==> config.mk <==
export PLATFORM = ihp-sg13g2
export DESIGN_NAME = pic_inta_sequencer
export DESIGN_NICKNAME = d
export VERILOG_FILES = /design/src/rtl/pic_pkg.sv /design/src/rtl/pic_inta_edge.sv /design/src/rtl/pic_inta_sequencer.sv
export SDC_FILE = /design/constraint.sdc
export NUM_CORES = 1
export LEC_CHECK = 0
export BUFFER_PORTS_ARGS = -buffer_cell sg13g2_buf_2
export CAP_MARGIN = 10
export CORE_MARGIN = 24
export CORE_UTILIZATION = 57
export DETAILED_ROUTE_END_ITERATION = 16
export GPL_TIMING_DRIVEN = 0
export HOLD_SLACK_MARGIN = 0.06
export PLACE_DENSITY = 0.84
export SETUP_SLACK_MARGIN = 0.02
export SYNTH_ARGS = -nofsm -noshare
export SYNTH_HDL_FRONTEND = slang
export SYNTH_SLANG_ARGS = --single-unit
==> constraint.sdc <==
create_clock -name clk -period 3.8 [get_ports clk]
set_clock_uncertainty 0.2 [all_clocks]
set_input_delay 0.76 -clock clk [delete_from_list [all_inputs] [get_ports clk]]
set_output_delay 0.76 -clock clk [all_outputs]
set_load 0.02 [all_outputs]
==> src/rtl/pic_pkg.sv <==
// Shared definitions for the PIC interrupt-acknowledge sequencer:
// widths, FSM state encoding and the one-hot to binary IR encoder.
package pic_pkg;

  localparam int N_IR  = 8;
  localparam int CAS_W = 3;

  // Index reported when the request vanished before the first INTA fall.
  localparam logic [CAS_W-1:0] SPURIOUS_IDX = 3'd7;
  localparam logic [N_IR-1:0]  SPURIOUS_SEL = N_IR'(1) << SPURIOUS_IDX;

  typedef enum logic [2:0] {
    IDLE,
    REQ,
    ACK1,
    WAIT2,
    ACK2
  } state_t;

  // Binary index of a one-hot IR vector (bits are OR-ed, so a zero vector gives 0).
  function automatic logic [CAS_W-1:0] onehot_to_bin(input logic [N_IR-1:0] v);
    logic [CAS_W-1:0] r;
    r = '0;
    for (int i = 0; i < N_IR; i++) begin
      if (v[i]) r = r | CAS_W'(i);
    end
    return r;
  endfunction

endpackage

==> src/rtl/pic_inta_edge.sv <==
// Registers the CPU INTA strobe and produces single-cycle fall/rise pulses.
module pic_inta_edge (
  input  logic clk,
  input  logic rst,
  input  logic inta_n,
  output logic inta_fall,
  output logic inta_rise
);

  logic inta_q;

  // Previous-cycle copy of inta_n; idles high so reset never fakes an edge.
  always_ff @(posedge clk or posedge rst) begin
    if (rst) inta_q <= 1'b1;
    else     inta_q <= inta_n;
  end

  assign inta_fall = inta_q & ~inta_n;
  assign inta_rise = ~inta_q & inta_n;

endmodule

==> src/rtl/pic_inta_sequencer.sv <==
// 8259A-style interrupt-acknowledge controller: raises INT, follows the
// two-pulse 8086 INTA cycle, pulses ISR set/clear, handles cascade
// addressing (master) or cascade ID matching (slave), and drives the vector.
module pic_inta_sequencer
  import pic_pkg::*;
(
  input  logic       clk,
  input  logic       rst,
  input  logic       pr_valid,
  input  logic [7:0] pr_vector,
  input  logic [4:0] icw2_base,
  input  logic [7:0] icw3_cfg,
  input  logic       sp_en,
  input  logic       aeoi,
  input  logic       inta_n,
  input  logic [2:0] cas_in,
  output logic       int_out,
  output logic [7:0] isr_set,
  output logic [7:0] isr_clr,
  output logic [2:0] cas_out,
  output logic       cas_oe,
  output logic [7:0] data_out,
  output logic       data_oe
);

  logic inta_fall;
  logic inta_rise;

  pic_inta_edge u_edge (
    .clk       (clk),
    .rst       (rst),
    .inta_n    (inta_n),
    .inta_fall (inta_fall),
    .inta_rise (inta_rise)
  );

  state_t          state_q;
  logic [N_IR-1:0] sel_q;
  logic            spurious_q;
  logic            responder_q;

  logic            int_out_q;
  logic [N_IR-1:0] isr_set_q;
  logic [N_IR-1:0] isr_clr_q;
  logic [CAS_W-1:0] cas_out_q;
  logic            cas_oe_q;
  logic [7:0]      data_out_q;
  logic            data_oe_q;

  // Selection as it would be latched on the first fall, and derived indices.
  logic [N_IR-1:0]  sel_d;
  logic [CAS_W-1:0] idx_d;
  logic [CAS_W-1:0] idx;
  logic             cas_hit_d;
  logic             cas_hit;
  logic             id_match;
  logic [7:0]       vector;

  // Decode selection, cascade decisions and vector byte from current inputs.
  always_comb begin
    sel_d     = pr_valid ? pr_vector : SPURIOUS_SEL;
    idx_d     = onehot_to_bin(sel_d);
    idx       = onehot_to_bin(sel_q);
    cas_hit_d = sp_en & icw3_cfg[idx_d];
    cas_hit   = sp_en & icw3_cfg[idx];
    id_match  = (cas_in == icw3_cfg[CAS_W-1:0]);
    vector    = {icw2_base, idx};
  end

  // INTA sequencing FSM with all bus outputs registered.
  always_ff @(posedge clk or posedge rst) begin
    if (rst) begin
      state_q     <= IDLE;
      sel_q       <= '0;
      spurious_q  <= 1'b0;
      responder_q <= 1'b0;
      int_out_q   <= 1'b0;
      isr_set_q   <= '0;
      isr_clr_q   <= '0;
      cas_out_q   <= '0;
      cas_oe_q    <= 1'b0;
      data_out_q  <= '0;
      data_oe_q   <= 1'b0;
    end else begin
      isr_set_q <= '0;
      isr_clr_q <= '0;
      case (state_q)
        IDLE: begin
          // A fall with no INT raised yet is not our acknowledge.
          if (pr_valid && !inta_fall) begin
            state_q   <= REQ;
            int_out_q <= 1'b1;
          end
        end
        REQ: begin
          if (inta_fall) begin
            state_q    <= ACK1;
            int_out_q  <= 1'b0;
            sel_q      <= sel_d;
            spurious_q <= ~pr_valid;
            if (sp_en && pr_valid) isr_set_q <= pr_vector;
            cas_oe_q   <= cas_hit_d;
            cas_out_q  <= cas_hit_d ? idx_d : '0;
          end
        end
        ACK1: begin
          cas_oe_q  <= cas_hit;
          cas_out_q <= cas_hit ? idx : '0;
          if (inta_rise) begin
            if (sp_en) begin
              state_q     <= WAIT2;
              responder_q <= ~cas_hit;
            end else if (id_match && !spurious_q) begin
              state_q     <= WAIT2;
              responder_q <= 1'b1;
              isr_set_q   <= sel_q;
            end else begin
              state_q     <= IDLE;
              responder_q <= 1'b0;
            end
          end
        end
        WAIT2: begin
          if (inta_fall) begin
            state_q    <= ACK2;
            data_oe_q  <= responder_q;
            data_out_q <= responder_q ? vector : '0;
          end
        end
        ACK2: begin
          if (inta_rise) begin
            state_q     <= IDLE;
            responder_q <= 1'b0;
            data_oe_q   <= 1'b0;
            data_out_q  <= '0;
            cas_oe_q    <= 1'b0;
            cas_out_q   <= '0;
            if (aeoi && !spurious_q) isr_clr_q <= sel_q;
          end else begin
            data_oe_q  <= responder_q;
            data_out_q <= responder_q ? vector : '0;
          end
        end
        default: state_q <= IDLE;
      endcase
    end
  end

  assign int_out  = int_out_q;
  assign isr_set  = isr_set_q;
  assign isr_clr  = isr_clr_q;
  assign cas_out  = cas_out_q;
  assign cas_oe   = cas_oe_q;
  assign data_out = data_out_q;
  assign data_oe  = data_oe_q;

endmodule

==> results.py, run 1 <==
metrics = {
    "die": {
        "num_rows": 21,
        "ios": 60,
        "dieArea_um2": 17040,
        "die-width_um": 130.5,
        "tap_cells": 0,
        "die_y_um": 130.5,
        "start_util_pct": 59.59,
        "fp.coreArea_um2": 6516,
    },
    "place": {
        "port-buffer-count": 59,
        "hpwlAfterDp_um": 6915,
        "gp_congestion": 0.5587,
        "place_area_um2": 4527,
    },
    "clock_tree": {
        "tritoncts": "done",
        "clkTransAtPathRegs_ns": 0.04,
        "cts-hold-fix-buffers": 0,
        "clock_path_buffers": 2,
        "clk_latency_ns": 0.23,
        "numCtsBuffers": 9,
        "post_cts_resized": 0,
        "cts.htree.levels": 3,
        "cts_sinks": 44,
        "cts_setup_buffers": 0,
        "cts_root_buf": "buf_4",
    },
    "layout": {
        "fill_cells": 316,
        "register_area_um2": 2156,
        "nNetsFinal": 341,
        "final_layout_size_suffix_gt1_share_pct": 24.92,
        "area_growth_syn_to_layout_pct": 20.51,
        "fin_util_pct": 71.82,
        "multiInputGateArea_um2": 1513,
        "final_area_um2": 4679,
        "diodes": 0,
    },
    "worst_setup_path": {
        "critical_path_required_ns": 3.71,
        "arrival_ns": 1.86,
        "cpMostUsedCell": "inv_1",
        "endpoint_kind": "flop",
        "crit_slowest_cell": "nor4_2",
        "cp_max_fo": 8,
        "reg2reg_slack_ns": 2.04,
        "path_cells": "buf_2 -> xor2_1 -> nor4_1 -> inv_1 -> nor4_2 -> a22oi_1 -> inv_1",
        "cpPeakStageDelay_ns": 0.39,
        "path_class": "input pin to flop",
        "cp-start-kind": "input pin",
    },
    "timing": {
        "post-route-min-period_ns": 1.949,
        "fin_tns_setup_ns": 0,
        "rsz0062_at_grt": "false",
        "setup_viol": 0,
        "worst_slew_pin_slew_ns": 0.4765,
        "max_freq_ghz": 0.5130,
        "hold_viol": 0,
        "maxSlewViolCount": 0,
        "relSlewSlack_pct": 80.99,
        "fin_crit_sh_pct": 51.30,
        "drv_fanout": 0,
    },
    "synthesis": {
        "synth_nets": 256,
        "seq_area_frac_synth_pct": 55.52,
        "syn_area_per_cell_um2": 17.18,
        "synth_area_um2": 3883,
        "ys_types": 30,
        "ys_warn_count": 1,
        "synthCells": 226,
        "ys_ff_latch": 44,
    },
    "detailed_routing": {
        "drtPass1Iterations": 4,
        "wl_per_cell_um": 27.68,
        "dr_wl_metal3_um": 3977,
        "dr_wl_metal4_um": 374,
        "drt_wl_total_um": 8665,
        "drt_first_iter_violations": 167,
        "viasPerCell": 6.217,
        "drc": 0,
        "wl_metal2_um": 4313,
        "antenna_left": 0,
        "vias": 1946,
    },
    "global_route": {
        "antenna_found_initial": 0,
        "track_usage_pct": 6.884,
        "grt_pass1_vias": 1925,
        "grt-ovfl-total": 0,
        "grt_max_degree": 9,
        "grt_pass1_wl_um": 13380,
    },
    "power_and_ir_drop": {
        "power.leakage_nw": 139.5,
        "p_per_area_nw_per_um2": 314.9,
        "ir_drop_v": 0.003154,
    },
    "run": {
        "maxCapViolCount": 0,
    },
    "run_status": {
        "status": "finished, final reports clean",
    },
    "min_path": {
        "hold_path.class": "flop to flop",
    },
}
## where the power goes
part | total (W) | switching, W | internal (W)
sequential | 0.000857 | 0.0000596 | 0.000798
clock | 0.000194 | 0.000104 | 0.0000902
combinational | 0.000422 | 0.000240 | 0.000182
## sequential cells by signal, indices dropped and copies added, names as in the netlist
| name | count |
|---|---|
| cas_oe | 1 |
| cas_out | 3 |
| data_oe | 1 |
| data_out | 8 |
| int_out | 1 |
| isr_clr | 8 |
| isr_set | 8 |
| responder_q | 1 |
| sel_q | 8 |
| spurious_q | 1 |
| state_q | 3 |
| u_edge.inta_q | 1 |
## cells by family after synthesis
group / count (synthesis) / share of synthesized area [%]
and+or+nand+nor: 88 / 21.13
muxes: 4 / 2.477
buffers and inverters: 32 / 5.515
xor gates and xnor gates: 4 / 1.496
DFF: 44 / 55.52
AOI/OAI and AO/OA: 54 / 13.86
## through the flow
step	total power [W]	hold WS, ns	instances	worst slack, ns
2_1_floorplan	0.001138	0.06548	226	1.864
3_3_place_gp	0.001259	0.07187	285	1.542
3_5_place_dp	0.001285	0.08397	300	1.628
4_1_cts	0.001474	0.08753	313	1.865
5_1_grt	0.001549	0.1088	313	1.732
6_report	0.001474	0.08783	313	1.851
## synthesized netlist by cell type
cell type,n,area (um2)
buf_1,5,36.29
a22oi_1,18,195.3
nor4_2,3,65.32
nor3_1,5,45.36
nor2b_1,2,18.14
nor2_1,8,58.06
or3_1,1,12.70
xor2_1,3,43.55
o21ai_1,26,235.9
mux2_1,1,18.14
and2_1,9,81.65
a221oi_1,1,14.52
dfrbpq_1,44,2156
nand2b_1,5,45.36
a21o_1,3,38.10
and3_1,2,25.40
xnor2_1,1,14.52
a21oi_1,6,54.43
mux4_1,1,38.10
nand3_1,14,127.0
nor4_1,5,54.43
nand3b_1,1,12.70
buf_2,1,9.072
buf_4,3,43.55
mux2_2,2,39.92
inv_1,23,125.2
nand2_1,26,188.7
or4_1,3,43.55
or3_2,1,14.52
or2_1,3,27.22
## placed cells by master, fill, tap and decap left out, types with 5 or more instances in the layout
cell type,Yosys,routed
nand3_1,14,14
and2_1,9,9
nor2_1,8,8
nor3_1,5,5
inv_1,23,27
a21oi_1,6,6
dfrbpq_1,44,44
buf_1,5,20
buf_2,1,60
nand2b_1,5,5
nor4_1,5,5
o21ai_1,26,26
nand2_1,26,26
a22oi_1,18,18
buf_4,3,12
## worst max-delay path, delay by kind of cell
kind	cells	cell delay, ns
AOI/OAI and AO/OA	1	0.15
and+or+nand+nor	2	0.63
xor gates and xnor gates	1	0.10
buffers and inverters	3	0.21
## final cells by class
cell class,count,share of cell area [%]
multi-input combinational,150,32.34
timing repair buffer,74,13.77
sequential,44,46.06
inverter,23,2.675
buffer,9,1.900
clock buffer,9,2.792
clock inverter,4,0.4653
## final timing paths
kind / startpoint / to / cells past startpoint
setup / recovery: icw3_cfg[0] / isr_set[6] / 7
hold / removal: sel_q[0] / isr_clr[0] / 1
setup reg to reg: state_q[2] / sel_q[5] / 9
hold reg to reg: sel_q[0] / isr_clr[0] / 1
max in group asynchronous: rst / data_out[3] / 5
min in group asynchronous: rst / sel_q[4] / 3
## per-layer routing
layer,GRT usage (%),share of wire [%],vias to the layer above
Metal1,-,-,997
Metal3,11.35,46,72
Metal2,16.77,50,877
Metal5,0,0,-
Metal4,0.02666,4.3,0
Note: power is estimated with default switching activity, not from simulation.
==> run 2: changes to the inputs <==
CORE_UTILIZATION = 53   (was 57)
PLACE_DENSITY = 0.79   (was 0.84)
clock period = 1.8 ns   (was 3.8 ns; I/O delays follow)
==> run 2 against run 1 <==
Net effect:
- power is 110% higher
- critical path depth stayed put
- sequential power is 110% higher
- clock power is 110% higher
- hold slack worse by 0.0014 ns
- first-iteration DRC count is 36% lower
- design area is 0.62% higher
- core utilization is 2.4 points lower
- non-clock buffer count is 1 higher
- sequential cell count stayed put
- largest power group unchanged
==> results.py, run 2 (synthesis results as in run 1) <==
metrics = {
    "worst_setup_path": {
        "path_class": "flop to flop",
        "cp_max_fo": 6,
        "critical_path_required_ns": 1.70,
        "cp-start-kind": "flop",
        "arrival_ns": 1.56,
        "endpoint_kind": "flop",
    },
    "global_route": {
        "grt_max_degree": 9,
        "antenna_found_initial": 0,
        "grt_pass1_wl_um": 13040,
        "grt_pass1_vias": 1968,
        "grt-ovfl-total": 0,
        "track_usage_pct": 6.665,
    },
    "die": {
        "dieArea_um2": 17850,
        "num_rows": 21,
        "ios": 60,
        "die_y_um": 133.6,
        "start_util_pct": 57.25,
        "tap_cells": 0,
        "fp.coreArea_um2": 6782,
        "die-width_um": 133.6,
    },
    "place": {
        "hpwlAfterDp_um": 6894,
        "port-buffer-count": 59,
        "gp_congestion": 0.5409,
    },
    "run": {
        "maxCapViolCount": 0,
    },
    "clock_tree": {
        "cts_sinks": 44,
        "cts_root_buf": "buf_4",
        "numCtsBuffers": 9,
        "clkTransAtPathRegs_ns": 0.04,
        "clock_path_buffers": 2,
        "cts_setup_buffers": 0,
        "cts.htree.levels": 3,
        "tritoncts": "done",
        "clk_latency_ns": 0.23,
    },
    "detailed_routing": {
        "vias": 1895,
        "drt_first_iter_violations": 107,
        "drt_wl_total_um": 8576,
        "dr_wl_metal3_um": 3903,
        "wl_per_cell_um": 27.31,
        "antenna_left": 0,
        "drc": 0,
        "wl_metal2_um": 4392,
        "dr_wl_metal4_um": 245,
        "drtPass1Iterations": 4,
        "viasPerCell": 6.035,
    },
    "timing": {
        "hold_viol": 0,
        "rsz0062_at_grt": "false",
        "maxSlewViolCount": 0,
        "setup_viol": 0,
        "fin_crit_sh_pct": 92.16,
        "relSlewSlack_pct": 82.70,
        "worst_slew_pin_slew_ns": 0.4338,
        "fin_tns_setup_ns": 0,
        "post-route-min-period_ns": 1.659,
        "drv_fanout": 0,
        "max_freq_ghz": 0.6028,
    },
    "layout": {
        "final_cell_mix": "61 x buf_2, 44 x dfrbpq_1, 27 x inv_1",
        "fill_cells": 322,
        "fin_util_pct": 69.42,
        "final_layout_size_suffix_gt1_share_pct": 25.80,
        "layout_commonest_cell": "buf_2",
        "area_growth_syn_to_layout_pct": 21.26,
        "nNetsFinal": 342,
        "diodes": 0,
    },
    "power_and_ir_drop": {
        "p_per_area_nw_per_um2": 661.0,
        "ir_drop_v": 0.005030,
        "total_power_w": 0.003112,
        "power.leakage_nw": 156.8,
    },
    "min_path": {
        "hold_path.class": "flop to flop",
    },
    "run_status": {
        "status": "finished, final reports clean",
    },
}
==> run 2: per-stage QoR <==
step / setup WS, ns / instances / cell area, um2 / hold slack [ns]
floorplan: 0.2644 / 226 / 3883 / 0.06548
global placement: -0.06858 / 285 / 4418 / 0.07250
detailed placement: 0.02460 / 300 / 4527 / 0.07384
CTS: 0.04065 / 314 / 4696 / 0.08523
global route: 0.05040 / 314 / 4708 / 0.09339
finish: 0.1412 / 314 / 4708 / 0.08643
==> run 2: path summary, 6_finish.rpt <==
kind | startpoint | depth (start not counted) | to | slack, ns
worst max-delay path | sel_q[3] | 7 | cas_out[2] | 0.14
min in group asynchronous | rst | 3 | sel_q[5] | 0.30
worst min-delay path | sel_q[0] | 1 | isr_clr[0] | 0.09
worst min register to register | sel_q[0] | 1 | isr_clr[0] | 0.09
max in group asynchronous | rst | 5 | isr_set[4] | 0.52
worst max register to register | sel_q[3] | 7 | cas_out[2] | 0.14
==> run 2: area by class of cell <==
type                    instances  area (um2)  share of cell area (%)
plain buffers                   9       88.91                   1.888
clock buffers                   9       130.6                   2.775
clock inverters                 4       21.77                  0.4624
inverters                      23       125.2                   2.659
multi-input cells             150        1524                   32.37
flip-flops and latches         44        2156                   45.78
repair buffers                 75       662.3                   14.07
==> run 2: worst max-delay path, cell delays in order (launching register included) <==
cell and delay, ns:
dfrbpq_1 0.23, or4_1 0.22, buf_4 0.09, mux4_1 0.20, o21ai_1 0.09, nor3_1 0.25, nand3_1 0.14, a22oi_1 0.10
==> run 2: per-layer routing <==
layer   track usage [%]  vias up  share of wire (%)
Metal1                -      994                  -
Metal5                0        -               0.41
Metal3            11.02       51                 46
Metal4                0        2                2.9
Metal2            16.20      848                 51
==> run 2: power by group <==
group	total [W]	switching, W	internal, W
registers	0.00181	0.000128	0.00168
clock network	0.000405	0.000215	0.000190
logic	0.000895	0.000505	0.000390
total	0.00311	0.000847	0.00226
==> run 2: timing repair <==
item / in CTS / in global routing
endpoints found under the setup margin: 0 / 10
hold endpoints to repair: 1 / 0
gates resized for setup: 0 / 3
hold buffers: 1 / 0
==> run 3: changes to the inputs <==
ABC_AREA = 1   (was not set)
CORE_UTILIZATION = 54   (was 53)
PLACE_DENSITY = 0.8   (was 0.79)
==> run 3 against run 2 <==
Net effect:
- core utilization fell by 2.1 points
- critical path depth is 3 higher
- global-route usage down 0.077 points
- first-iteration DRC count grew 37%
- hold slack gained 0.013 ns
- worst setup slack gained 0.13 ns
- fmax increased by 8.3%
- cell count grew 13%
- die area rose by 0.73%
- sequential share of layout area decreased by 0.95 points
- largest power group unchanged
- highest routed layer is now Metal4
==> results.py, run 3 <==
metrics = {
    "synthesis": {
        "syn_area_per_cell_um2": 14.82,
        "netlist_top_cells_area": "dfrbpq_1 54%, o21ai_1 7.3%, nand2_1 7.1%",
        "ys_ff_latch": 44,
        "yosysMostFrequentCell": "inv_1",
        "seq_area_frac_synth_pct": 53.88,
        "synth_area_um2": 4001,
        "ys_warn_count": 1,
        "yosys.area.top_type": "dfrbpq_1",
        "ys_dominant_reg_cell": "dfrbpq_1",
        "synthCells": 270,
        "synthTopCellsByCount": "49 x inv_1, 44 x dfrbpq_1, 39 x nand2_1",
        "synth_nets": 300,
        "ys_types": 23,
        "synth_top_area_share_pct": 53.88,
    },
    "detailed_routing": {
        "drt_wl_total_um": 8369,
        "drtPass1Iterations": 4,
        "viasPerCell": 5.660,
        "drc": 0,
        "antenna_left": 0,
        "wl_per_cell_um": 23.51,
        "drt_first_iter_violations": 147,
        "vias": 2015,
    },
    "timing": {
        "worst_slew_pin_slew_ns": 0.2811,
        "maxSlewViolCount": 0,
        "drv_fanout": 0,
        "finalHoldWorstSlack_ns": 0.09978,
        "relSlewSlack_pct": 88.79,
        "fin_crit_sh_pct": 85.06,
        "rsz0062_at_grt": "false",
        "max_freq_ghz": 0.6531,
        "post-route-min-period_ns": 1.531,
        "setup_viol": 0,
        "hold_viol": 0,
    },
    "layout": {
        "layout_commonest_cell": "buf_2",
        "fin_cells": 356,
        "nNetsFinal": 384,
        "diodes": 0,
        "final_cell_mix": "60 x buf_2, 53 x inv_1, 44 x dfrbpq_1",
        "final_layout_size_suffix_gt1_share_pct": 23.60,
        "area_growth_syn_to_layout_pct": 20.18,
        "fin_util_pct": 67.29,
    },
    "clock_tree": {
        "cts_sinks": 44,
        "cts_root_buf": "buf_4",
        "clkTransAtPathRegs_ns": 0.05,
        "tritoncts": "done",
        "numCtsBuffers": 9,
        "clock_path_buffers": 2,
        "clk_latency_ns": 0.22,
        "cts.htree.levels": 3,
    },
    "power_and_ir_drop": {
        "power.leakage_nw": 167.6,
        "ir_drop_v": 0.004931,
        "p_per_area_nw_per_um2": 605.0,
    },
    "global_route": {
        "antenna_found_initial": 0,
        "grt-ovfl-total": 0,
        "grt_pass1_vias": 2107,
        "grt_pass1_wl_um": 13300,
        "grt_max_degree": 9,
        "track_usage_pct": 6.588,
    },
    "worst_setup_path": {
        "crit_slowest_cell": "dfrbpq_1",
        "critical_path_required_ns": 1.69,
        "cp_max_fo": 8,
        "endpoint_kind": "flop",
        "path_class": "flop to flop",
        "cpPeakStageDelay_ns": 0.23,
        "worst-path-buf-inv": 4,
        "cp-start-kind": "flop",
        "path_cells": "inv_1 -> nor3_1 -> nand2_1 -> nand2_2 -> buf_2 -> inv_1 -> nor2_2 -> buf_1 -> nand2_1 -> o21ai_1",
        "arrival_ns": 1.42,
        "crit_family": "simple AND/OR/NAND/NOR gates",
    },
    "place": {
        "port-buffer-count": 59,
        "placed_cells": 342,
        "gp_congestion": 0.5416,
        "hpwlAfterDp_um": 6884,
    },
    "die": {
        "num_rows": 22,
        "tap_cells": 0,
        "dieArea_um2": 17980,
        "start_util_pct": 55.99,
        "die-width_um": 134.1,
        "fp.coreArea_um2": 7145,
        "ios": 60,
        "die_y_um": 134.1,
    },
    "run": {
        "maxCapViolCount": 0,
    },
    "run_status": {
        "status": "finished, final reports clean",
    },
    "min_path": {
        "hold_path.class": "input pin to flop",
    },
}
-- run 3: cell types whose count changed after synthesis, sizes merged, moves of 11 or more --
cell,change
nor3,+12
nor2,+14
nand2,+17
a22oi,-16
inv,+28
nand4,+11
-- run 3: timing repair --
item,CTS,global route
hold endpoints to repair,1,0
hold buffers,1,0
setup buffers,0,0
endpoints found under the setup margin,0,7
resized for setup,0,2
-- run 3: final cells by class --
type | instances | area, um2
Clock buffer | 9 | 130.6
Clock inverter | 4 | 21.77
Inverter | 51 | 284.9
Fill cell | 384 | 2337
Sequential cell | 44 | 2156
Multi-Input combinational cell | 170 | 1531
Buffer | 5 | 36.29
Timing Repair Buffer | 73 | 647.7
-- run 3: through the flow --
stage / power [W] / setup TNS [ns] / worst slack (ns) / instance area (um2)
after detailed placement: 0.002513 / 0 / 0.1293 / 4630
final: 0.002909 / 0 / 0.2689 / 4808
after global placement: 0.002472 / -2.739 / -0.06743 / 4536
after global routing: 0.003063 / 0 / 0.09850 / 4808
after CTS: 0.002916 / 0 / 0.1178 / 4799
after floorplan: 0.002239 / 0 / 0.2644 / 4001
-- run 3: power by group --
part	total (W)	switching [W]	internal [W]
clock	0.000401	0.000211	0.000190
combinational	0.000740	0.000478	0.000262
sequential	0.00177	0.000106	0.00166
-- run 3: cells by family (layout without fill, tap and decap cells) --
group,count (synthesis),after routing,synth area share (%)
compound gates,47,47,10.84
xor+xnor,3,3,1.088
buf+inv,56,142,8.027
flops,44,44,53.88
simple gates,120,120,26.17
-- run 3: per-layer routing --
layer   track usage (%)  vias to the layer above  wire, um
Metal5                0                        -         0
Metal3            10.23                       55      3662
Metal2            16.88                      867      4462
Metal1                -                     1093         -
Metal4                0                        0       244
-- run 3: worst paths after layout --
| kind | slack [ns] | cells after the start | start | end |
|---|---|---|---|---|
| worst max register to register | 0.27 | 10 | state_q[0] | data_out[7] |
| max in group asynchronous | 0.58 | 5 | rst | isr_set[3] |
| worst min-delay path | 0.1 | 3 | icw2_base[2] | data_out[5] |
| worst min register to register | 0.1 | 2 | data_out[7] | data_out[7] |
| worst max-delay path | 0.27 | 10 | state_q[0] | data_out[7] |
| min in group asynchronous | 0.26 | 3 | rst | sel_q[7] |
-- run 3: tightest hold or removal path, stage by stage --
cell	delay, ns
buf_2	0.06
nand2_1	0.03
o21ai_1	0.04
